### src/rtl/msg_proto_pkg.sv
// Protocol constants shared by the receive and transmit sides of the
// received-message buffer: the mandatory message prefix, the shortest legal
// message and the unloader state encodings.
package msg_proto_pkg;

  // Every message must start with this word.
  localparam logic [15:0] MSG_PREFIX  = 16'h55AA;

  // Shortest legal message length, in 16-bit words.
  localparam logic [7:0]  MIN_MSG_LEN = 8'd2;

  // Unloader states. These values appear on state_mon.
  typedef enum logic [2:0] {
    ST_IDLE     = 3'd0,
    ST_LEN_WAIT = 3'd1,
    ST_DATA     = 3'd2,
    ST_LAST     = 3'd3,
    ST_GAP      = 3'd4
  } unloader_state_e;

endpackage

### src/rtl/msg_unloader.sv
// Read side of the received-message buffer.
// It pops one message length from the length FIFO and then pops exactly that
// many 16-bit words from the data FIFO. The words are streamed downstream with
// start/end strobes. The leading 55AA prefix is checked, and completed messages
// are counted.
//
// Handshake: both FIFOs return data the cycle after a read request. Downstream
// TX_READY=1 in cycle N promises acceptance of a word presented in cycle N+1.
// A read is therefore only issued while TX_READY=1, and the word leaves on
// P_DATA_OUT/P_ENA_OUT exactly one cycle after its DATA_RDREQ. A message whose
// prefix is wrong is still drained, but it is drained silently and TX_READY is
// ignored for it.
module msg_unloader
  import msg_proto_pkg::*;
#(
  parameter logic [15:0] PREFIX = MSG_PREFIX,
  parameter int unsigned IFG    = 2
) (
  input  logic        RST,
  input  logic        RX_CLK,
  input  logic [7:0]  LEN_Q,
  input  logic        LEN_EMPTY,
  output logic        LEN_RDREQ,
  input  logic [15:0] DATA_Q,
  input  logic        DATA_EMPTY,
  output logic        DATA_RDREQ,
  input  logic        TX_READY,
  output logic [15:0] P_DATA_OUT,
  output logic        P_ENA_OUT,
  output logic        MSG_START,
  output logic        MSG_END,
  output logic        PREFIX_ERR,
  output logic        LEN_ERR,
  output logic [7:0]  MSG_CNT,
  output logic        BUSY,
  output logic [2:0]  state_mon
);

  unloader_state_e state, state_d;

  logic [7:0] remaining;
  logic       first;
  logic       discard;
  logic [7:0] gap_cnt;
  logic       rd_vld;
  logic [7:0] msg_cnt;

  logic       len_rdreq;
  logic       len_err;
  logic       data_rdreq;
  logic       pfx_bad;
  logic       discard_next;

  // Read-side datapath terms: the prefix check on the returning first word and
  // the data read request.
  always_comb begin
    pfx_bad      = rd_vld && first && (DATA_Q != PREFIX);
    discard_next = discard || pfx_bad;
    data_rdreq   = (state == ST_DATA) && !DATA_EMPTY &&
                   (TX_READY || discard) && (remaining != 8'd0);
  end

  // Next-state logic and the strobes that belong to single states.
  always_comb begin
    state_d   = state;
    len_rdreq = 1'b0;
    len_err   = 1'b0;
    case (state)
      ST_IDLE: begin
        if (!LEN_EMPTY) begin
          len_rdreq = 1'b1;
          state_d   = ST_LEN_WAIT;
        end
      end
      ST_LEN_WAIT: begin
        if (LEN_Q < MIN_MSG_LEN) begin
          len_err = 1'b1;
          state_d = ST_IDLE;
        end else begin
          state_d = ST_DATA;
        end
      end
      ST_DATA: begin
        if (data_rdreq && (remaining == 8'd1)) state_d = ST_LAST;
      end
      ST_LAST: begin
        state_d = (IFG == 0) ? ST_IDLE : ST_GAP;
      end
      ST_GAP: begin
        if (gap_cnt <= 8'd1) state_d = ST_IDLE;
      end
      default: state_d = ST_IDLE;
    endcase
  end

  // State register, the message counters and the one-cycle read-valid pipeline.
  always_ff @(posedge RX_CLK or negedge RST) begin
    if (!RST) begin
      state     <= ST_IDLE;
      remaining <= 8'd0;
      first     <= 1'b0;
      discard   <= 1'b0;
      gap_cnt   <= 8'd0;
      rd_vld    <= 1'b0;
      msg_cnt   <= 8'd0;
    end else begin
      state  <= state_d;
      rd_vld <= data_rdreq;
      if (rd_vld) first <= 1'b0;
      case (state)
        ST_LEN_WAIT: begin
          remaining <= LEN_Q;
          first     <= 1'b1;
          discard   <= 1'b0;
        end
        ST_DATA: begin
          if (data_rdreq) remaining <= remaining - 8'd1;
          if (pfx_bad)    discard   <= 1'b1;
        end
        ST_LAST: begin
          if (!discard_next) msg_cnt <= msg_cnt + 8'd1;
          gap_cnt <= 8'(IFG);
        end
        ST_GAP: begin
          gap_cnt <= gap_cnt - 8'd1;
        end
        default: ;
      endcase
    end
  end

  // Output mapping. The length pop is held off while reset is asserted, so
  // every output is quiet during reset.
  always_comb begin
    LEN_RDREQ  = len_rdreq && RST;
    DATA_RDREQ = data_rdreq;
    P_DATA_OUT = DATA_Q;
    P_ENA_OUT  = rd_vld && !discard_next;
    MSG_START  = rd_vld && !discard_next && first;
    MSG_END    = rd_vld && !discard_next && (state == ST_LAST);
    PREFIX_ERR = pfx_bad;
    LEN_ERR    = len_err;
    MSG_CNT    = msg_cnt;
    BUSY       = (state != ST_IDLE);
    state_mon  = state;
  end

endmodule

### config.mk
export PLATFORM = ihp-sg13g2
export DESIGN_NAME = msg_unloader
export DESIGN_NICKNAME = d
export VERILOG_FILES = /design/src/rtl/msg_proto_pkg.sv /design/src/rtl/msg_unloader.sv
export SDC_FILE = /design/constraint.sdc
export NUM_CORES = 1
export LEC_CHECK = 0
export ABC_AREA = 1
export BUFFER_PORTS_ARGS = -buffer_cell sg13g2_buf_2
export CORE_MARGIN = 24
export CORE_UTILIZATION = 58
export CTS_BUF_LIST = sg13g2_buf_4 sg13g2_buf_8
export CTS_CLUSTER_DIAMETER = 150
export DETAILED_ROUTE_END_ITERATION = 12
export PLACE_DENSITY = 0.95
export SLEW_MARGIN = 20
export SYNTH_ARGS = -nofsm -noshare
export SYNTH_HDL_FRONTEND = slang
export SYNTH_SLANG_ARGS = --single-unit
### constraint.sdc
create_clock -name RX_CLK -period 2.2 [get_ports RX_CLK]
set_clock_uncertainty 0.2 [all_clocks]
set_input_delay 0.44 -clock RX_CLK [delete_from_list [all_inputs] [get_ports RX_CLK]]
set_output_delay 0.44 -clock RX_CLK [all_outputs]
set_load 0.005 [all_outputs]
After elaboration in Yosys (flattened, before gate mapping) --
Index checks and enable logic that the tools add are counted.
Word-level totals: flip-flop bits (word level) 30, bits in latches 0, bits in writable memories 0, bits in read-only memories 0, input port bits 29, output and inout bits 35, word-level logic and storage cells 64, memories kept 0
Operators by class: add/subtract/negate cells 3, multiply operators 0, divide/modulo/power cells 0, order comparisons 2, eq/ne operators 11, shift operators 0, mux-type cells 16, bitwise operators 1, reduce and logical (&&, ||, !) cells 24
Operator list (number):
- $pmux W8 S2 | 2
- $ne A16 B15 Y1 const B | 1
- $sub A8 B1 Y8 const B | 2
- $pmux W3 S5 | 1
- $logic_and A1 B1 Y1 | 10
- $mux W3 | 3
- $add A8 B1 Y8 const B | 1
- $eq A8 B1 Y1 const B | 1
- $le A8 B1 Y1 const B | 1
- $lt A8 B2 Y1 const B | 1
- $mux W8 | 1
- $ne A2 B2 Y1 const B | 4
- $reduce_bool A8 Y1 | 1
- $mux W1 | 7
- $eq A3 B2 Y1 const B | 2
- $reduce_and A2 Y1 | 3
- $reduce_bool A2 Y1 | 3
- $eq A3 B1 Y1 const B | 1
- $eq A3 B3 Y1 const B | 1
- $logic_not A3 Y1 | 1
- $reduce_and A3 Y1 | 1
- $reduce_bool A3 Y1 | 1
- $logic_not A1 Y1 | 2
- $logic_or A1 B1 Y1 | 2
- 4 further kinds | 4

Depth between registers and ports, before layout --
Gate-level depths: netlist of run 1.
depth in word-level cells 7, mapped depth 10, depth with buffers taken out 10

Least setup slack after synthesis of run 1 --
No wires, ideal clock.
kind input to output, from in DATA_Q[8], to out MSG_END, arrival time 0.981 ns, required time 1.560 ns, setup slack 0.579 ns, stages 9, path buffers 1, cells stage by stage nand2_1 -> inv_1 -> nand2_1 -> nor2_1 -> nand2_1 -> nand2_2 -> nand3_1 -> buf_4 -> nor2_1
Between the ends: longest elaborated chain between the ends 6
Ends and longest elaborated chain:
- start: declaration | RTL line msg_unloader.sv:24 | input logic [15:0] DATA_Q,
- $ne A16 B15 Y1 | RTL line msg_unloader.sv:57 | pfx_bad = rd_vld && first && (DATA_Q != PREFIX);
- $logic_and A1 B1 Y1 | RTL line msg_unloader.sv:57
- $logic_or A1 B1 Y1 | RTL line msg_unloader.sv:58 | discard_next = discard || pfx_bad;
- $logic_not A1 Y1 | RTL line msg_unloader.sv:140 | MSG_END = rd_vld && !discard_next && (state == ST_LAST);
- $logic_and A1 B1 Y1 (2 in a row) | RTL line msg_unloader.sv:140
- end: declaration | RTL line msg_unloader.sv:31 | output logic MSG_END,
Every way passes these cells.

Final worst setup path of run 1 --
from in DATA_Q[6], to out MSG_END
Same word-level chain as after synthesis.

==> flow_summary.yaml, run 1 <==
status:
  run_status: "finished clean"
setup_path:
  worst-setup-path-type: "in2out"
  cp_common_cell: "nor2_1"
  cp_slowest_cell: "nand3_1"
  path_buf_inv: 2
  crit_path_max_incr_delay_ps: 100
  critPathRequiredTime_ps: 1560
  critPathLaunchType: "input port"
  cp-end-kind: "primary output"
  cp_top_family: "simple AND/OR/NAND/NOR gates"
  arrival_ps: 1130
  crit_chain: "buf_2, nor2_1, nand2_1, nor2_1, nand2_1, nand2_2, nand3_1, nor2_1, buf_2"
  crit_path_max_fanout: 8
grt:
  first_global_vias: 1640
  grt_pass1_wl_um: 10300
  gr-total-overflow: 0
  track_usage_pct: 6.00
  grt_antenna_before_repair: 0
  grt_max_degree: 9
placement:
  dpl_cell_area_um2: 3810
  dp.final_hpwl_um: 5730
  place_congestion: 0.625
  port-buffer-count: 63
timing:
  hold_ws_ps: 95.1
  slew_viol_final: 0
  final.period_utilization_pct: 80.3
  setup_viol: 0
  fmax_mhz: 566
  tightest_slew_ps: 290
  hold_viol: 0
  finalSetupTns_ps: 0
  grt_setup_unrepaired: "false"
  slew-limit-headroom_pct: 88.4
  drv_fanout: 0
  period_needed_ps: 1770
die:
  rows: 19
  die_x_um: 124
  tap_cells: 0
  pin_count: 64
  die_area_um2: 15400
  core_area_um2: 5450
  chipHeight_um: 124
  start_util_pct: 61.4
logic_synthesis:
  synth_top_cell_by_area: "dfrbpq_1"
  synthFlopType: "dfrbpq_1"
  ys_seq_area_share_pct: 43.9
  syn_area_per_cell_um2: 13.4
  syn_nets: 279
  ys_ff_latch: 30
  netlist_top_cells_area: "dfrbpq_1, nand2_1, nor2_1"
  synth.most_common_cell: "nand2_1"
  postSynthCellCount: 250
  netlist_area_um2: 3350
  synth_top_area_share_pct: 43.9
  synth_common_cells: "nand2_1, dfrbpq_1, inv_1, nor2_1, o21ai_1"
  ys_types: 28
  yosys_warnings: 1
job:
  drv_cap: 0
clocking:
  clk_latency_ps: 220
  clock_path_buffers: 2
  post-cts-setup-buffers: 0
  clk_pin_slew_ps: 30
  cts_tree: "done"
  cts_sinks: 30
  h-tree-depth: 3
  numCtsBuffers: 9
  cts_hold_buffers: 0
  clockRootBuffer: "buf_4"
  cts_resized: 0
detailed_routing:
  totalWireLength_um: 6740
  routedWlPerCell_um: 21.5
  ant_nets: 0
  vias_per_cell: 5.44
  dr.first_iter.drc_count: 112
  drc: 0
  dr.pass1.iters: 4
  vias: 1702
layout:
  design_area_um2: 3950
  fin_nets: 342
  area_growth_pct: 18.2
  drive_gt1_share_pct: 29.7
  diodes: 0
power:
  power_density_nw_per_um2: 514
  ir_worst_vdd_uv: 4740
  leakage_nw: 118
hold_path:
  holdCritPathClass: "reg2reg"
per-stage QoR:
stage	util, %	total power (W)	setup slack (ps)	std cells
after floorplan	-	0.00157	579	250
after global placement	70.0	0.00173	460	302
after detailed placement	70.0	0.00176	425	302
after CTS	72.6	0.00204	426	313
after global routing	72.6	0.00216	362	313
final	72.6	0.00203	434	313
flip-flops by register name, summed over array words and instances, names as in the netlist:
| signal | count |
|---|---|
| MSG_CNT | 8 |
| discard | 1 |
| first | 1 |
| gap_cnt | 8 |
| rd_vld | 1 |
| remaining | 8 |
| state_mon | 3 |
kinds of logic (layout without fill, tap and decap cells):
logic type / Yosys count / after routing / synth area share (%)
AOI/OAI and AO/OA: 28 / 28 / 7.86
DFF: 30 / 30 / 43.9
xor gates and xnor gates: 9 / 9 / 3.90
and+or+nand+nor: 135 / 135 / 34.2
buffers and inverters: 48 / 111 / 10.1
cell type report:
class | instances | area [um^2]
clock buffer | 9 | 131
clock inverter | 2 | 10.9
fill | 251 | 1490
inverter | 28 | 167
multi-input combinational | 172 | 1540
sequential | 30 | 1470
timing repair buffer | 72 | 637
worst register-to-register path, delay by kind of cell, from the launching register on:
family,cells,stage delay (ps)
AND/OR/NAND/NOR,4,440
buffers and inverters,4,460
flip-flops,1,210
layout by cell type (no fill, tap or decap), types with 7 or more instances in the layout:
master and count:
nor3_1 7, nand2_1 54, buf_2 63, nor2_1 24
nand3_1 14, buf_1 9, buf_4 9, dfrbpq_1 30
inv_1 26, nand2_2 9, o21ai_1 18, a21oi_1 7
where the power goes:
part / internal, W / switching [W]
clock network: 0.000152 / 0.000123
logic: 0.000271 / 0.000373
registers: 0.00101 / 0.000107
total: 0.00143 / 0.000602
routing by layer:
layer / routed length [um] / track usage, % / vias to the layer above
Metal5: 0 / 0 / -
Metal2: 3220 / 13.6 / 735
Metal3: 3350 / 10.7 / 39
Metal4: 165 / 0 / 0
Metal1: - / - / 928
path summary, 6_finish.rpt:
| path | from | end | slack, ps | depth (start not counted) |
|---|---|---|---|---|
| min in group asynchronous | RST | gap_cnt[0]$_DFFE_PN0P_ | 250 | 1 |
| setup reg to reg | state_mon[0]$_DFFE_PN0P_ | remaining[5]$_DFFE_PN0P_ | 770 | 8 |
| setup / recovery | DATA_Q[6] | MSG_END | 430 | 9 |
| max in group asynchronous | RST | MSG_CNT[4]$_DFFE_PN0P_ | 1020 | 3 |
| hold / removal | discard$_DFFE_PN0P_ | discard$_DFFE_PN0P_ | 100 | 2 |
| hold reg to reg | discard$_DFFE_PN0P_ | discard$_DFFE_PN0P_ | 100 | 2 |
No activity file was read; power rests on OpenSTA's default activity.
==> inputs of run 2 (changes only) <==
--- a/config.mk
+++ b/config.mk
@@ -8,11 +8,11 @@
 export ABC_AREA = 1
 export BUFFER_PORTS_ARGS = -buffer_cell sg13g2_buf_2
 export CORE_MARGIN = 24
-export CORE_UTILIZATION = 58
+export CORE_UTILIZATION = 54
 export CTS_BUF_LIST = sg13g2_buf_4 sg13g2_buf_8
 export CTS_CLUSTER_DIAMETER = 150
 export DETAILED_ROUTE_END_ITERATION = 12
-export PLACE_DENSITY = 0.95
+export PLACE_DENSITY = 0.94
 export SLEW_MARGIN = 20
 export SYNTH_ARGS = -nofsm -noshare
 export SYNTH_HDL_FRONTEND = slang
==> constraint.sdc (replaced) <==
create_clock -name RX_CLK -period 1.8 [get_ports RX_CLK]
set_clock_uncertainty 0.2 [all_clocks]
set_input_delay 0.36 -clock RX_CLK [delete_from_list [all_inputs] [get_ports RX_CLK]]
set_output_delay 0.36 -clock RX_CLK [all_outputs]
set_load 0.005 [all_outputs]
==> flow_summary.yaml, run 2 (synthesis gave the netlist of run 1 again) <==
layout:
  final_common_cell: "buf_2"
  fin_nets: 343
  final_cell_mix: "buf_2, nand2_1, dfrbpq_1"
  layout.cells.non_filler: 314
  drive_gt1_share_pct: 29.6
  diodes: 0
  area_growth_pct: 18.4
grt:
  track_usage_pct: 5.92
  first_global_vias: 1687
  grt_pass1_wl_um: 10300
  gr-total-overflow: 0
  grt_max_degree: 9
  grt_antenna_before_repair: 0
placement:
  dp.final_hpwl_um: 5730
  place_congestion: 0.620
  port-buffer-count: 63
  place_inst: 303
detailed_routing:
  vias: 1724
  wl_metal4_um: 91
  totalWireLength_um: 6860
  dr.first_iter.drc_count: 69
  drc: 0
  routed-wl-metal3_um: 3560
  ant_nets: 0
  routedWlPerCell_um: 21.8
  dr.pass1.iters: 4
  drt-metal2-wl_um: 3210
  vias_per_cell: 5.49
clocking:
  h-tree-depth: 3
  cts_sinks: 30
  clk_pin_slew_ps: 40
  clock_path_buffers: 2
  cts_tree: "done"
  post-cts-setup-buffers: 0
  cts_resized: 0
  cts_hold_buffers: 0
  clockRootBuffer: "buf_4"
  clk_latency_ps: 220
  numCtsBuffers: 9
die:
  start_util_pct: 56.6
  die_x_um: 127
  die_area_um2: 16100
  pin_count: 64
  core_area_um2: 5910
  tap_cells: 0
  rows: 20
  chipHeight_um: 127
power:
  power_w: 0.00250
  ir_worst_vdd_uv: 6130
  power_density_nw_per_um2: 632
  leakage_nw: 147
timing:
  hold_ws_ps: 102
  setup_viol: 0
  finalSetupTns_ps: 0
  fmax_mhz: 616
  hold_viol: 0
  tightest_slew_ps: 239
  final.period_utilization_pct: 90.2
  period_needed_ps: 1620
  drv_fanout: 0
  slew-limit-headroom_pct: 90.5
  slew_viol_final: 0
  grt_setup_unrepaired: "false"
setup_path:
  critPathLaunchType: "flop"
  rrSetupSlack_ps: 390
  critPathRequiredTime_ps: 1240
  worst-setup-path-type: "reg2out"
  crit_path_max_fanout: 5
  cp-end-kind: "primary output"
  arrival_ps: 1060
status:
  run_status: "finished clean"
hold_path:
  holdCritPathClass: "reg2reg"
job:
  drv_cap: 0
run 2: cell count changes in the layout (fill, tap and decap cells not counted), sizes merged:
cell	before	now
buf	81	82
run 2: final timing paths:
| check | startpoint | endpoint | cells past startpoint |
|---|---|---|---|
| setup / recovery | state_mon[2]$_DFFE_PN0P_ | DATA_RDREQ | 8 |
| hold / removal | MSG_CNT[4]$_DFFE_PN0P_ | MSG_CNT[4]$_DFFE_PN0P_ | 2 |
| setup reg to reg | state_mon[2]$_DFFE_PN0P_ | remaining[3]$_DFFE_PN0P_ | 10 |
| hold reg to reg | MSG_CNT[4]$_DFFE_PN0P_ | MSG_CNT[4]$_DFFE_PN0P_ | 2 |
| max in group asynchronous | RST | remaining[2]$_DFFE_PN0P_ | 3 |
| min in group asynchronous | RST | remaining[7]$_DFFE_PN0P_ | 1 |
run 2: layout make-up:
cell class / instances / area (um^2)
Multi-Input combinational cell: 172 / 1540
Timing Repair Buffer: 73 / 644
Inverter: 28 / 167
Clock buffer: 9 / 131
Fill cell: 289 / 1950
Clock inverter: 2 / 10.9
Sequential cell: 30 / 1470
run 2: metrics by stage:
| step | setup slack, ps | instance area (um^2) | utilization [%] |
|---|---|---|---|
| after floorplan | 339 | 3350 | - |
| after global placement | 224 | 3820 | 64.6 |
| after detailed placement | 195 | 3820 | 64.6 |
| after CTS | 181 | 3960 | 67.0 |
| after global routing | 90.2 | 3960 | 67.0 |
| final | 177 | 3960 | 67.0 |
run 2: report_power, final:
part | switching (W) | internal [W]
clock | 0.000160 | 0.000186
combinational | 0.000462 | 0.000333
sequential | 0.000135 | 0.00123
run 2: per-layer routing:
layer	share of wire, %	track usage (%)	vias up
Metal2	47	13.6	762
Metal1	-	-	932
Metal3	52	10.4	30
Metal4	1.3	0	0
Metal5	0	0	-
run 2: worst max-delay path: stages (launching register included):
cell and delay [ps]:
dfrbpq_1 230, inv_2 60, nand2_2 60, nor2_2 130, nand2_2 90, nand2_2 60, nand2_2 60, inv_1 60
buf_2 90
==> inputs of run 3 (changes only) <==
--- a/config.mk
+++ b/config.mk
@@ -5,14 +5,13 @@
 export SDC_FILE = /design/constraint.sdc
 export NUM_CORES = 1
 export LEC_CHECK = 0
-export ABC_AREA = 1
 export BUFFER_PORTS_ARGS = -buffer_cell sg13g2_buf_2
+export CORE_ASPECT_RATIO = 0.5
 export CORE_MARGIN = 24
-export CORE_UTILIZATION = 54
+export CORE_UTILIZATION = 35
 export CTS_BUF_LIST = sg13g2_buf_4 sg13g2_buf_8
-export CTS_CLUSTER_DIAMETER = 150
 export DETAILED_ROUTE_END_ITERATION = 12
-export PLACE_DENSITY = 0.94
+export PLACE_DENSITY = 0.69
 export SLEW_MARGIN = 20
 export SYNTH_ARGS = -nofsm -noshare
 export SYNTH_HDL_FRONTEND = slang
==> flow_summary.yaml, run 3 <==
grt:
  grt_pass1_wl_um: 11200
  grt_antenna_before_repair: 0
  track_usage_pct: 4.93
  first_global_vias: 1662
  grt_max_degree: 9
  gr-total-overflow: 0
die:
  chipHeight_um: 115
  core_area_um2: 8040
  tap_cells: 0
  rows: 16
  die_x_um: 181
  pin_count: 64
  start_util_pct: 38.5
  die_area_um2: 20700
power:
  power_density_nw_per_um2: 651
  clockPowerShare_pct: 14.1
  leakage_nw: 283
  p_int_w: 0.00171
  pwr-share-seq_pct: 58.2
  p_sw_share_pct: 29.4
  ir_worst_vdd_uv: 9550
  p_switching_w: 0.000713
  p_comb_share_pct: 27.8
  power_w: 0.00243
logic_synthesis:
  synth_top_area_share_pct: 47.5
  ys_ff_latch: 30
  ys_seq_area_share_pct: 47.5
  ys_types: 28
  syn_area_per_cell_um2: 15.1
  yosys_warnings: 1
  synth.most_common_cell: "dfrbpq_1"
  syn_nets: 234
  postSynthCellCount: 205
  netlist_top_cells_area: "dfrbpq_1, o21ai_1, nand2_1"
  synthFlopType: "dfrbpq_1"
  netlist_area_um2: 3100
  synth_common_cells: "dfrbpq_1, o21ai_1, nand2_1, buf_1, nor2_1"
  synth_top_cell_by_area: "dfrbpq_1"
layout:
  diodes: 0
  final_cell_mix: "buf_2, dfrbpq_1, o21ai_1"
  area_growth_pct: 20.4
  final_common_cell: "buf_2"
  drive_gt1_share_pct: 27.7
  fin_nets: 300
clocking:
  clockRootBuffer: "buf_4"
  cts_resized: 0
  clk_latency_ps: 220
  numCtsBuffers: 9
  cts_hold_buffers: 0
  h-tree-depth: 3
  post-cts-setup-buffers: 0
  cts_sinks: 30
  cts_tree: "done"
  clock_path_buffers: 2
  clk_pin_slew_ps: 30
setup_path:
  crit_path_max_fanout: 3
  crit_chain: "buf_2, or2_1, nor4_1, nand2_1, nor3_1, buf_2"
  arrival_ps: 1090
  r2r-end: "remaining[1]$_DFFE_PN0P_"
  cp-end-kind: "primary output"
  r2r_start: "state_mon[1]$_DFFE_PN0P_"
  critPathRequiredTime_ps: 1240
  rrSetupSlack_ps: 310
  worst-setup-path-type: "in2out"
  crit_path_max_incr_delay_ps: 190
  reg2reg_depth: 6
  critPathLaunchType: "input port"
  cp_common_cell: "buf_2"
  cp_slowest_cell: "nor4_1"
hold_path:
  holdCritPathClass: "reg2reg"
  whs_path_depth: 1
  hold_end: "MSG_CNT[7]$_DFFE_PN0P_"
  hp-start: "MSG_CNT[7]$_DFFE_PN0P_"
timing:
  tightest_slew_ps: 245
  fmax_mhz: 605
  hold_viol: 0
  slew_viol_final: 0
  grt_setup_unrepaired: "false"
  period_needed_ps: 1650
  finalSetupTns_ps: 0
  drv_fanout: 0
  final.period_utilization_pct: 91.9
  setup_viol: 0
  slew-limit-headroom_pct: 90.2
placement:
  dp.final_hpwl_um: 5820
  port-buffer-count: 63
  place_congestion: 0.483
detailed_routing:
  ant_nets: 0
  totalWireLength_um: 7130
  drt-metal2-wl_um: 4330
  vias: 1609
  routed-wl-metal3_um: 2670
  dr.first_iter.drc_count: 67
  dr.pass1.iters: 6
  vias_per_cell: 5.94
  drc: 0
  wl_metal4_um: 135
  routedWlPerCell_um: 26.3
status:
  run_status: "finished clean"
job:
  drv_cap: 0
==> run 3: layer usage <==
metal | vias up | GRT usage, % | share of wire [%]
Metal5 | - | 0 | 0
Metal4 | 0 | 0 | 1.9
Metal3 | 36 | 6.78 | 37
Metal2 | 721 | 14.0 | 61
Metal1 | 852 | - | -
==> run 3: power groups by stage <==
stage	registers [W]	clock network, W	logic (W)
4_1_cts	0.00141	0.000353	0.000678
5_1_grt	0.00144	0.000389	0.000768
6_report	0.00141	0.000342	0.000674
3_3_place_gp	0.00141	0	0.000656
2_1_floorplan	0.00138	0	0.000460
3_5_place_dp	0.00142	0	0.000675
==> run 3: stage by stage <==
stage / cell area (um^2) / util (%) / hold slack [ps] / setup WS (ps) / instances
final: 3730 / 46.3 / 79.8 / 146 / 271
after global routing: 3730 / 46.3 / 104 / 41.0 / 271
after CTS: 3730 / 46.3 / 87.2 / 143 / 271
after detailed placement: 3590 / 44.6 / 76.5 / 123 / 260
after global placement: 3590 / 44.6 / 70.9 / 175 / 260
after floorplan: 3100 / - / 67.9 / 264 / 205
==> run 3: area by class of cell <==
type / count / area (um^2)
Clock buffer: 9 / 131
Clock inverter: 2 / 10.9
Fill cell: 507 / 4310
Inverter: 11 / 59.9
Multi-Input combinational cell: 144 / 1400
Sequential cell: 30 / 1470
Timing Repair Buffer: 75 / 660
==> run 3: logic make-up after synthesis <==
kind of cell / after synthesis / share of synthesized area, %
and+or+nand+nor: 92 / 27.3
muxes: 2 / 1.17
xor gates and xnor gates: 8 / 3.75
AOI/OAI and AO/OA: 42 / 12.9
buffers and inverters: 31 / 7.44
DFF: 30 / 47.5
==> run 3: worst max path at each step <==
stage | to | start | slack, ps | cells after the start
final | MSG_START | DATA_Q[4] | 150 | 6
after global routing | DATA_RDREQ | state_mon[1]$_DFFE_PN0P_ | 40 | 4
after CTS | MSG_START | DATA_Q[4] | 140 | 6
after detailed placement | MSG_CNT[2]$_DFFE_PN0P_ | DATA_Q[4] | 120 | 7
after global placement | MSG_CNT[2]$_DFFE_PN0P_ | DATA_Q[4] | 170 | 7
after floorplan | MSG_CNT[6]$_DFFE_PN0P_ | DATA_Q[4] | 260 | 7
==> run 3: worst max-delay path: cells and delay by family <==
kind / cells / cell delay, ps
simple gates: 4 / 560
buf+inv: 2 / 170
